`config.mk`:
```
export PLATFORM = ihp-sg13g2
export DESIGN_NAME = cpu_sequencer
export DESIGN_NICKNAME = d
export VERILOG_FILES = /design/src/rtl/cpu_sequencer.sv
export SDC_FILE = /design/constraint.sdc
export NUM_CORES = 1
export LEC_CHECK = 0
export ABC_AREA = 1
export BUFFER_PORTS_ARGS = -buffer_cell sg13g2_buf_2
export CAP_MARGIN = 0
export CORE_MARGIN = 25
export CORE_UTILIZATION = 52
export DETAILED_ROUTE_END_ITERATION = 12
export GPL_TIMING_DRIVEN = 0
export MAX_ROUTING_LAYER = Metal4
export PLACE_DENSITY = 0.91
export SYNTH_ARGS = -nofsm -noshare
export SYNTH_HDL_FRONTEND = slang
export SYNTH_SLANG_ARGS = --single-unit
```
`constraint.sdc`:
```
create_clock -name clk -period 1.9 [get_ports clk]
set_input_delay 0.38 -clock clk [delete_from_list [all_inputs] [get_ports clk]]
set_output_delay 0.38 -clock clk [all_outputs]
set_load 0.01 [all_outputs]
```
`src/rtl/cpu_sequencer.sv`:
```
`default_nettype none
// ============================================================================
// Module   : cpu_sequencer
// Brief    : Multi-cycle CPU control sequencer (fetch/decode/exec/mem/wb/halt).
// Revision : 1.0 - initial release
// ============================================================================
module cpu_sequencer #(
  parameter int CNT_W = 16
) (
  input  logic             clk,
  input  logic             reset,
  input  logic             run,
  input  logic             step_req,
  input  logic             halt_req,
  input  logic [2:0]       opcode,
  input  logic             zero,
  output logic             ir_write,
  output logic             pc_inc,
  output logic             pc_load,
  output logic             reg_write,
  output logic             mem_write,
  output logic             step_ack,
  output logic             halted,
  output logic [2:0]       state,
  output logic [CNT_W-1:0] retired
);

  typedef enum logic [2:0] {
    S_IDLE   = 3'd0,
    S_FETCH  = 3'd1,
    S_DECODE = 3'd2,
    S_EXEC   = 3'd3,
    S_MEM    = 3'd4,
    S_WB     = 3'd5,
    S_HALT   = 3'd6
  } state_t;

  localparam logic [2:0] c_OP_STORE = 3'b110;
  localparam logic [2:0] c_OP_BZ    = 3'b111;

  state_t           state_q;
  logic             step_q;
  logic [2:0]       op_q;
  logic [CNT_W-1:0] retired_q;
  logic             w_boundary;

  // A branch retires straight out of EXEC; everything else retires after MEM/WB.
  assign w_boundary = ((state_q == S_EXEC) && (op_q == c_OP_BZ)) ||
                      (state_q == S_MEM) || (state_q == S_WB);

  always_ff @(posedge clk) begin
    if (reset) begin
      state_q   <= S_IDLE;
      step_q    <= 1'b0;
      op_q      <= 3'd0;
      retired_q <= '0;
    end else begin
      if (w_boundary) begin
        retired_q <= retired_q + 1'b1;
        if (step_q) begin
          step_q  <= 1'b0;
          state_q <= S_IDLE;
        end else if (halt_req) begin
          state_q <= S_HALT;
        end else if (run) begin
          state_q <= S_FETCH;
        end else begin
          state_q <= S_IDLE;
        end
      end else begin
        case (state_q)
          S_IDLE: begin
            if (run) begin
              state_q <= S_FETCH;
            end else if (step_req) begin
              state_q <= S_FETCH;
              step_q  <= 1'b1;
            end
          end
          S_FETCH:  state_q <= S_DECODE;
          S_DECODE: begin
            op_q    <= opcode;
            state_q <= S_EXEC;
          end
          S_EXEC:   state_q <= (op_q == c_OP_STORE) ? S_MEM : S_WB;
          S_HALT:   state_q <= S_HALT;
          default:  state_q <= S_IDLE;
        endcase
      end
    end
  end

  assign ir_write  = (state_q == S_FETCH);
  assign pc_inc    = (state_q == S_FETCH);
  assign pc_load   = (state_q == S_EXEC) && (op_q == c_OP_BZ) && zero;
  assign reg_write = (state_q == S_WB);
  assign mem_write = (state_q == S_MEM);
  assign step_ack  = w_boundary && step_q;
  assign halted    = (state_q == S_HALT);
  assign state     = state_q;
  assign retired   = retired_q;

endmodule
`default_nettype wire

```
`ihp-sg13g2_excerpts/config.mk`:
```
# Excerpt of ihp-sg13g2/config.mk
# A value set with ?= is a default, which the design's own settings replace.
export DONT_USE_CELLS += \
sg13g2_lgcp_1 \
sg13g2_sighold \
sg13g2_slgcp_1 \
sg13g2_dfrbp_2
export CORE_MARGIN ?= 17.5
export PLACE_DENSITY ?= 0.65
export MIN_ROUTING_LAYER    ?= Metal2
export MAX_ROUTING_LAYER    ?= Metal5
```
`ihp-sg13g2_excerpts/tech.lef`:
```
# Excerpt of ihp-sg13g2/lef/sg13g2_tech.lef
LAYER Metal2
  TYPE ROUTING ;
  DIRECTION VERTICAL ;
  PITCH 0.48 ;
  WIDTH 0.20 ;
END Metal2
LAYER Metal3
  TYPE ROUTING ;
  DIRECTION HORIZONTAL ;
  PITCH 0.42 ;
  WIDTH 0.20 ;
END Metal3
LAYER Metal4
  TYPE ROUTING ;
  DIRECTION VERTICAL ;
  PITCH 0.48 ;
  WIDTH 0.20 ;
END Metal4
LAYER Metal5
  TYPE ROUTING ;
  DIRECTION HORIZONTAL ;
  PITCH 0.42 ;
  WIDTH 0.20 ;
END Metal5
# Excerpt of ihp-sg13g2/lef/sg13g2_stdcell.lef
SITE CoreSite
  CLASS CORE ;
  SIZE 0.48 BY 3.78 ;
END CoreSite
```
`ihp-sg13g2_excerpts/setRC.tcl`:
```
# Excerpt of ihp-sg13g2/setRC.tcl
# Resistance in kohm and capacitance in pF, per um of wire. Final timing uses extracted values instead.
set_layer_rc -layer Metal2 -resistance 2.53519E-03 -capacitance 1.69121E-04
set_layer_rc -layer Metal3 -resistance 1.54329E-03 -capacitance 1.82832E-04
set_layer_rc -layer Metal4 -resistance 6.31424E-04 -capacitance 1.66454E-04
set_layer_rc -layer Metal5 -resistance 6.84051E-04 -capacitance 8.57431E-05
set_wire_rc -signal -resistance 2.07259E-03 -capacitance 1.73072E-04
set_wire_rc -clock -resistance 2.48603E-03 -capacitance 1.44812E-04
```
`ihp-sg13g2_excerpts/cells.lib`:
```
/* An excerpt, not the whole library; the values are those that the flow read. Cells: for some kinds
   of gate, the type with the most instances after synthesis. Some cells of the worst setup path
   after layout are included. Delay tables are given for some arcs of that path. Everything else is
   left out. */
/* ihp-sg13g2/lib/sg13g2_stdcell_typ_1p20V_25C.lib */
library (sg13g2_stdcell_typ_1p20V_25C) {
  delay_model : table_lookup;
  capacitive_load_unit (1,pf);
  leakage_power_unit : "1pW";
  time_unit : "1ns";
  voltage_unit : "1V";
  input_threshold_pct_fall : 50;
  input_threshold_pct_rise : 50;
  nom_temperature : 25;
  nom_voltage : 1.2;
  output_threshold_pct_fall : 50;
  output_threshold_pct_rise : 50;
  slew_lower_threshold_pct_fall : 20;
  slew_lower_threshold_pct_rise : 20;
  slew_upper_threshold_pct_fall : 80;
  slew_upper_threshold_pct_rise : 80;
  operating_conditions (sg13g2_stdcell_typ_1p20V_25C) {
    process : 1;
    temperature : 25;
    voltage : 1.2;
  }
  lu_table_template (TIMING_DELAY_7x7ds1) {
    variable_1 : input_net_transition;
    variable_2 : total_output_net_capacitance;
  }
  cell (sg13g2_dfrbpq_1) {
    area : 48.9888;
    cell_leakage_power : 510.516;
    pin (Q) {
      direction : "output";
      function : "IQ";
      max_capacitance : 0.3;
    }
    pin (CLK) {
      direction : "input";
      capacitance : 0.00276968;
      rise_capacitance : 0.00296935;
      fall_capacitance : 0.00253673;
    }
    pin (D) {
      direction : "input";
      capacitance : 0.00141962;
      rise_capacitance : 0.00140953;
      fall_capacitance : 0.00142972;
    }
    pin (RESET_B) {
      direction : "input";
      capacitance : 0.00508666;
      rise_capacitance : 0.00509659;
      fall_capacitance : 0.00507838;
    }
    ff (IQ,IQN) {
      clear : "RESET_B'";
      clocked_on : "CLK";
      next_state : "D";
    }
  }
  cell (sg13g2_inv_1) {
    area : 5.4432;
    cell_leakage_power : 63.0032;
    pin (Y) {
      direction : "output";
      function : "!(A)";
      max_capacitance : 0.3;
    }
    pin (A) {
      direction : "input";
      capacitance : 0.00286745;
      rise_capacitance : 0.0029192;
      fall_capacitance : 0.00281571;
    }
  }
  cell (sg13g2_inv_4) {
    area : 10.8864;
    pin (Y) {
      direction : "output";
      function : "!(A)";
      max_capacitance : 1.2;
      timing () {
        related_pin : "A";
        timing_sense : negative_unate;
        timing_type : combinational;
        cell_rise (TIMING_DELAY_7x7ds1) {
          index_1 ("0.0186, 0.0966, 0.174, 0.3294, 0.6408, 1.263, 2.5074");
          index_2 ("0.001, 0.0936, 0.156, 0.2592, 0.432, 0.72, 1.2");
          values ( \
            "0.01671, 0.0844096, 0.127816, 0.19952, 0.319393, 0.519524, 0.852236", \
            "0.031066, 0.126824, 0.17191, 0.243966, 0.363921, 0.563875, 0.897199", \
            "0.0379709, 0.16034, 0.210845, 0.285806, 0.406411, 0.6062, 0.939507", \
            "0.0459545, 0.212193, 0.275806, 0.363018, 0.491678, 0.694287, 1.02737", \
            "0.0547583, 0.287164, 0.373185, 0.487323, 0.642389, 0.864387, 1.20605", \
            "0.0626853, 0.384039, 0.507319, 0.662527, 0.868879, 1.14411, 1.53181", \
            "0.0663318, 0.503964, 0.678712, 0.903827, 1.19042, 1.56368, 2.05668" \
          );
        }
      }
    }
    pin (A) {
      direction : "input";
      capacitance : 0.0112211;
      rise_capacitance : 0.0114223;
      fall_capacitance : 0.0110198;
    }
  }
  cell (sg13g2_nand2b_2) {
    area : 14.5152;
    pin (Y) {
      direction : "output";
      function : "!(!A_N*B)";
      max_capacitance : 0.6;
      timing () {
        related_pin : "B";
        timing_sense : negative_unate;
        timing_type : combinational;
        cell_rise (TIMING_DELAY_7x7ds1) {
          index_1 ("0.0186, 0.0966, 0.174, 0.3294, 0.6408, 1.263, 2.5074");
          index_2 ("0.001, 0.0468, 0.078, 0.1296, 0.216, 0.36, 0.6");
          values ( \
            "0.0202435, 0.0865096, 0.129812, 0.201265, 0.320846, 0.520404, 0.852267", \
            "0.0386663, 0.129232, 0.174052, 0.245891, 0.36561, 0.564777, 0.897035", \
            "0.0476274, 0.162803, 0.213004, 0.287592, 0.407751, 0.60722, 0.939566", \
            "0.0583071, 0.215122, 0.278341, 0.36516, 0.493253, 0.695358, 1.02753", \
            "0.0696699, 0.29076, 0.37596, 0.489502, 0.644076, 0.865425, 1.2064", \
            "0.0788589, 0.387043, 0.50979, 0.664964, 0.869806, 1.14435, 1.532", \
            "0.0788599, 0.503476, 0.67855, 0.903463, 1.19085, 1.56368, 2.05773" \
          );
        }
      }
    }
    pin (A_N) {
      direction : "input";
      capacitance : 0.00219968;
      rise_capacitance : 0.00223209;
      fall_capacitance : 0.00216728;
    }
    pin (B) {
      direction : "input";
      capacitance : 0.00561566;
      rise_capacitance : 0.00570838;
      fall_capacitance : 0.00552294;
    }
  }
  cell (sg13g2_nor2_1) {
    area : 7.2576;
    cell_leakage_power : 82.9235;
    pin (Y) {
      direction : "output";
      function : "!(A+B)";
      max_capacitance : 0.3;
    }
    pin (A) {
      direction : "input";
      capacitance : 0.00304068;
      rise_capacitance : 0.00301218;
      fall_capacitance : 0.00306918;
    }
    pin (B) {
      direction : "input";
      capacitance : 0.00291906;
      rise_capacitance : 0.00299277;
      fall_capacitance : 0.00284534;
    }
  }
  cell (sg13g2_nor3_2) {
    area : 16.3296;
    pin (Y) {
      direction : "output";
      function : "!(A+B+C)";
      max_capacitance : 0.6;
      timing () {
        related_pin : "C";
        timing_sense : negative_unate;
        timing_type : combinational;
        cell_rise (TIMING_DELAY_7x7ds1) {
          index_1 ("0.0186, 0.0966, 0.174, 0.3294, 0.6408, 1.263, 2.5074");
          index_2 ("0.001, 0.0468, 0.078, 0.1296, 0.216, 0.36, 0.6");
          values ( \
            "0.0462979, 0.253526, 0.390759, 0.617562, 0.997037, 1.62928, 2.68308", \
            "0.0695274, 0.282839, 0.420789, 0.648393, 1.02916, 1.66096, 2.71514", \
            "0.0837911, 0.313448, 0.451341, 0.678827, 1.05892, 1.69223, 2.74592", \
            "0.103388, 0.372808, 0.514885, 0.74282, 1.1224, 1.75539, 2.80949", \
            "0.131708, 0.469908, 0.631673, 0.872589, 1.25616, 1.88833, 2.94145", \
            "0.171893, 0.606864, 0.806901, 1.08925, 1.50625, 2.1514, 3.20189", \
            "0.229713, 0.794729, 1.05377, 1.40776, 1.91268, 2.63493, 3.73142" \
          );
        }
      }
    }
    pin (A) {
      direction : "input";
      capacitance : 0.00575969;
      rise_capacitance : 0.00569391;
      fall_capacitance : 0.00582547;
    }
    pin (B) {
      direction : "input";
      capacitance : 0.0057518;
      rise_capacitance : 0.00575015;
      fall_capacitance : 0.00575344;
    }
    pin (C) {
      direction : "input";
      capacitance : 0.00557185;
      rise_capacitance : 0.00574315;
      fall_capacitance : 0.00540054;
    }
  }
}
```
Word level (Yosys, flattened, before mapping)
Index checks and enable logic that the tools add are counted.

storage, ports and cells
  input bits = 9
  bits in registers = 23
  output and inout port bits = 26

cells by class
  add/subtract/negate cells = 1
  multiplexer cells = 8
  equal/unequal tests = 9
  reduce and logical (&&, ||, !) cells = 9
  bitwise logic cells = 2

operators by type and width
  cell                                                                    count
  16-bit by 1-bit adder with 16-bit output (second input constant)        1
  3-bit equality test (second input constant)                             5
  3-bit two-way mux                                                       5
  3-bit case mux with 5 select lines                                      1
  3-bit by 2-bit equality test with 1-bit output (second input constant)  2
  4-bit inequality test (second input constant)                           1
  3-bit by 1-bit equality test with 1-bit output (second input constant)  1
  1-bit logical AND                                                       3
  3-bit logical NOT                                                       1
  3-bit AND reduction                                                     1
  1-bit logical OR                                                        2
  1-bit two-way mux                                                       2
  1-bit inverter                                                          2
  2-bit AND reduction                                                     1
  2-bit OR reduction                                                      1

Logic depth before layout (Yosys ltp)
  depth in word-level cells = 6
  gate-level depth with buffers = 10
  mapped depth without buffers = 10

Least setup slack after synthesis
Ideal clock, no wire load.

  kind = flip-flop to flip-flop
  start point = reg state_q[2] (netlist: state[2])
  end point = reg retired_q[15] (netlist: retired[15])
  setup time = 119 ps
  period minus slack after synthesis = 1334 ps
  arrival = 1215 ps
  slack = 566 ps
  stages on the path, launching flop included = 11
  cell sequence = dfrbpq_1 > inv_4 > nand3_1 > nor2_2 > nor2b_2 > nor3_2 > nand4_1 > nor3_2 > nand3_1 > nand2b_2 > nor2b_2

on the way
  word-level cells in the longest chain between the ends = 4
  elaborated cells on any way between the ends = 6
  those cells by class = 3 x eq/ne; 3 x reduce/logical

RTL lines
  item                                            RTL line  RTL
  start, declared                                 41        state_t state_q;
  start signal, assigned                          85        S_EXEC: state_q <= (op_q == c_OP_STORE) ? S_MEM : S_WB;
  3-bit by 2-bit equality test with 1-bit output  48        assign w_boundary = ((state_q == S_EXEC) && (op_q == c_OP_BZ)) ||
  1-bit logical AND                               48
  1-bit logical OR                                48
  1-bit logical OR (*)                            49        (state_q == S_MEM) || (state_q == S_WB);
  end signal, assigned                            59        retired_q <= retired_q + 1'b1;
  end, declared                                   44        logic [CNT_W-1:0] retired_q;

Mark *: on every way between the ends. The rest lies on a longest branch, timed or not.
A chain may end at the register's enable or synchronous reset.

Final worst setup path
Ends and elaborated chain as after synthesis.

The excerpt's cells in the synthesized netlist
cells by type
  cell type                      count  area of all instances (um2)
  nor2_1                         27     196.0
  dfrbpq_1                       23     1126.7
  inv_1                          22     119.8
  nor3_2                         2      32.7
  nand2b_2                       1      14.5
  inv_4                          1      10.9
  types not in the excerpt (13)  64     575.2
  total                          140    2075.7

Worst setup path after layout, arc by arc
Loads are pin plus wire capacitance. Wire resistance can move a delay away from a plain table lookup.

start of the path
  kind = flip-flop to flip-flop
  launch clock arrival = 0.1925 ns

arc by arc
  cell type  timing arc  edges         input wire delay (ns)  slew at the input (ns)  load (pF)  cell delay (ns)  output arrival (ns)
  dfrbpq_1   CLK -> Q    rise -> fall  0.0000                 0.0632                  0.0288     0.2424           0.4350
  inv_4      A -> Y      fall -> rise  0.0003                 0.0939                  0.0212     0.0512           0.4864
  nand3_1    A -> Y      rise -> fall  0.0002                 0.0404                  0.0104     0.1095           0.5962
  nor2_2     B -> Y      fall -> rise  0.0001                 0.1099                  0.0138     0.1018           0.6980
  nor2b_2    A -> Y      rise -> fall  0.0001                 0.0852                  0.0400     0.1032           0.8013
  nor3_2     C -> Y      fall -> rise  0.0008                 0.0858                  0.0189     0.1491           0.9513
  nand4_1    A -> Y      rise -> fall  0.0003                 0.1536                  0.0161     0.2300           1.1815
  nor3_2     C -> Y      fall -> rise  0.0002                 0.2160                  0.0233     0.2061           1.3877
  nand3_1    A -> Y      rise -> fall  0.0005                 0.1962                  0.0134     0.1837           1.5719
  nand2b_2   B -> Y      fall -> rise  0.0002                 0.1539                  0.0037     0.0517           1.6238
  nor2b_2    B_N -> Y    rise -> rise  0.0000                 0.0419                  0.0030     0.0958           1.7196

end of the path
  arrival = 1.7196 ns
  required time = 1.9820 ns
  slack = 0.2624 ns

==> results.toml <==
[floorplan]
core-area_mm2 = 0.00377
top_level_ports = 35
die_w_um = 113
initial_core_util_pct = 55.0
tap-cell-count = 0
row_count = 16
die_area_mm2 = 0.0128
dieHeight_um = 113

[sta]
max_fanout_violation_count = 0
fin_worst_skew_ns = 0.00480
max_slew.worst_pin.slew_ns = 0.228
setup_viol = 0
finalCritPeriodShare_pct = 86.2
setup_repair_after_global_routing_missed_its_margin = "no"
worst_hold_slack_ns = 0.311
max_slew_margin_pct = 90.9
finalHoldViolations = 0
clock.fmax_mhz = 611
setup_total_negative_slack_ns = 0
fin_crit_ns = 1.64
timing_max_transition_violations_final = 0

[power_and_ir_drop]
cellInternalPower_uw = 760
power.leakage_uw = 0.0864
power_switching_share_pct = 17.1
power_density_mw_per_mm2 = 353
power_frac_seq_pct = 74.8
clkPwrFrac_pct = 16.3
p_sw_uw = 157
vdd.ir_drop.worst_mv = 3.50
combPwrFrac_pct = 8.9

[synthesis]
compound_cell_area_share_of_the_yosys_netlist_pct = 4.37
mapped_area_mm2 = 0.00208
synth-xor-area-share_pct = 0
synth_cell_types = 19
yosysWarnings = 1
synthesized_area_fraction_occupied_by_and_or_nand_nor_cells_pct = 33.7
yosys-mux-area-fraction_pct = 0
main_combinational_cell_family_by_area_after_synthesis = "simple AND/OR/NAND/NOR gates"
synth_area_per_cell_um2 = 14.8
synthCells = 140
synth.ff_latch_count = 23
seq_area_frac_synth_pct = 54.3

[setup_path]
setup.worst_path.end_class = "flip-flop"
timing.rr.end = "retired[15]"
crit_fanout = 8
worst-r2r-setup-slack_ns = 0.26
type_of_the_worst_setup_path = "flip-flop to flip-flop"
cp.required_ns = 1.98
data_arrival_time_of_the_critical_path_ns = 1.72
worstRegToRegCells = 10
crit-reg2reg-launch = "state[2]"
worst_setup_path_start_kind = "flip-flop"

[detailed_routing]
drt-pass1-iter-count = 4
routed_via_density = 5.03
drt_iter0_markers = 131
wire_per_inst_um = 20.1
totalWireLength_mm = 4.08
drc = 0
ant_nets = 0
routed-via-count = 1021

[global_routing]
grt_util_all_layers_pct = 6.53
grt_max_degree = 9
number_of_antenna_violations_at_the_first_check_in_global_routing = 0
grt_first_pass_wirelength_mm = 6.48
grt_remaining_overflow = 0
vias_in_the_first_global_route = 1029

[placement]
io_buffer_count = 33
place.detailed.hpwl_mm = 3.51
gpl.final_weighted_congestion = 0.695
placedCellCount = 197

[flow_run]
max_cap_viol = 0

[hold_path]
min_delay_startpoint = "op_q[1]"
worst_hold_path.endpoint = "op_q[1]"
min_path_cells = 2
worst_hold_path_type = "flip-flop to flip-flop"

[clocking]
cts_post_setup_buffers_inserted = 0
root_buffer = "sg13g2_buf_2"
cts_buffers = 5
cts.sinks = 23
ctsLongestPathBuffers = 2
tritoncts_clock_tree = "done"
post_cts_resize_count = 0
h-tree-depth = 2
worst_skew_pair.late_latency_ns = 0.19
cts_hold_buffers = 0
clkSlewWorstSetupHoldPaths_ns = 0.06

[cells_and_area]
layoutNonFillerInstCount = 203
mostFrequentLayoutCell = "sg13g2_buf_2"
synthToLayoutAreaGrowth_pct = 25.3
final.fill_count = 185
finalNetCount = 213
drive_gt1_share_pct = 22.2
most_frequent_cells_in_the_layout = "38 x sg13g2_buf_2, 27 x sg13g2_nor2_1"
antennaDiodeCount = 0

[run_status]
run_status = "finished clean"
==> worst max path at each step <==
stage / startpoint / endpoint / slack [ns] / cells past startpoint
after CTS: state[2] / retired[15] / 0.27 / 10
after global routing: state[2] / retired[15] / 0.07 / 10
after floorplan: state[2] / retired[15] / 0.57 / 10
after global placement: state[2] / retired[15] / 0.42 / 10
final: state[2] / retired[15] / 0.26 / 10
after detailed placement: state[2] / retired[15] / 0.29 / 10
==> synthesized netlist by cell type (all sizes together) <==
library cell / number / share of area, %
nor2: 28 / 10
nor3: 25 / 12
dfrbpq: 23 / 54
inv: 23 / 6.3
nand2: 9 / 3.1
a21oi: 5 / 2.2
nand3: 5 / 2.2
nor2b: 5 / 2.5
o21ai: 5 / 2.2
and2: 3 / 1.3
buf: 3 / 1.0
nand4: 3 / 1.6
and3: 1 / 0.61
nand2b: 1 / 0.70
tiehi: 1 / 0.35
==> final cells by class <==
class	instances	area, um^2	area share (%)
Inverter	23	131	5.02
Buffer	3	21.8	0.837
Clock buffer	5	45.4	1.74
Sequential cell	23	1130	43.3
Multi-Input combinational cell	90	789	30.4
Clock inverter	1	5.44	0.209
Timing Repair Buffer	35	314	12.1
Tie cell	23	167	6.42
==> critical path: stages (launching register included) <==
cell	delay (ns)
sg13g2_dfrbpq_1	0.24
sg13g2_inv_4	0.05
sg13g2_nand3_1	0.11
sg13g2_nor2_2	0.10
sg13g2_nor2b_2	0.10
sg13g2_nor3_2	0.15
sg13g2_nand4_1	0.23
sg13g2_nor3_2	0.21
sg13g2_nand3_1	0.18
sg13g2_nand2b_2	0.05
sg13g2_nor2b_2	0.10
==> sequential cells by signal, summed over array words and instances, names as in the netlist <==
register  count
op_q          3
retired      16
state         3
step_q        1
==> power by group through the flow <==
stage	clock network, uW	registers, uW	logic, uW
after floorplan	0	698	46.8
after global placement	0	698	75.2
after detailed placement	0	698	80.8
after CTS	155	685	81.2
after global routing	175	686	91.9
final	150	686	81.2
==> cells by family (layout without fill, tap and decap cells) <==
| group | after synthesis | after routing |
|---|---|---|
| compound gates | 10 | 10 |
| other cells | 1 | 23 |
| flops | 23 | 23 |
| simple gates | 80 | 80 |
| buf+inv | 26 | 67 |
==> layer usage <==
layer   up-vias  track usage (%)  wire length [um]
Metal5        -                -                 0
Metal4        0                0                57
Metal3       15             7.19              1790
Metal2      438             12.2              2230
Metal1      568                -                 -
==> through the flow <==
stage / power [uW] / utilization (%) / setup slack [ns] / instance area [um^2]
floorplan: 745 / - / 0.566 / 2240
global placement: 773 / 67.2 / 0.419 / 2530
detailed placement: 779 / 67.5 / 0.294 / 2550
CTS: 922 / 68.9 / 0.268 / 2600
global route: 953 / 68.9 / 0.0748 / 2600
finish: 917 / 68.9 / 0.262 / 2600
(Power assumes the default switching activity.)
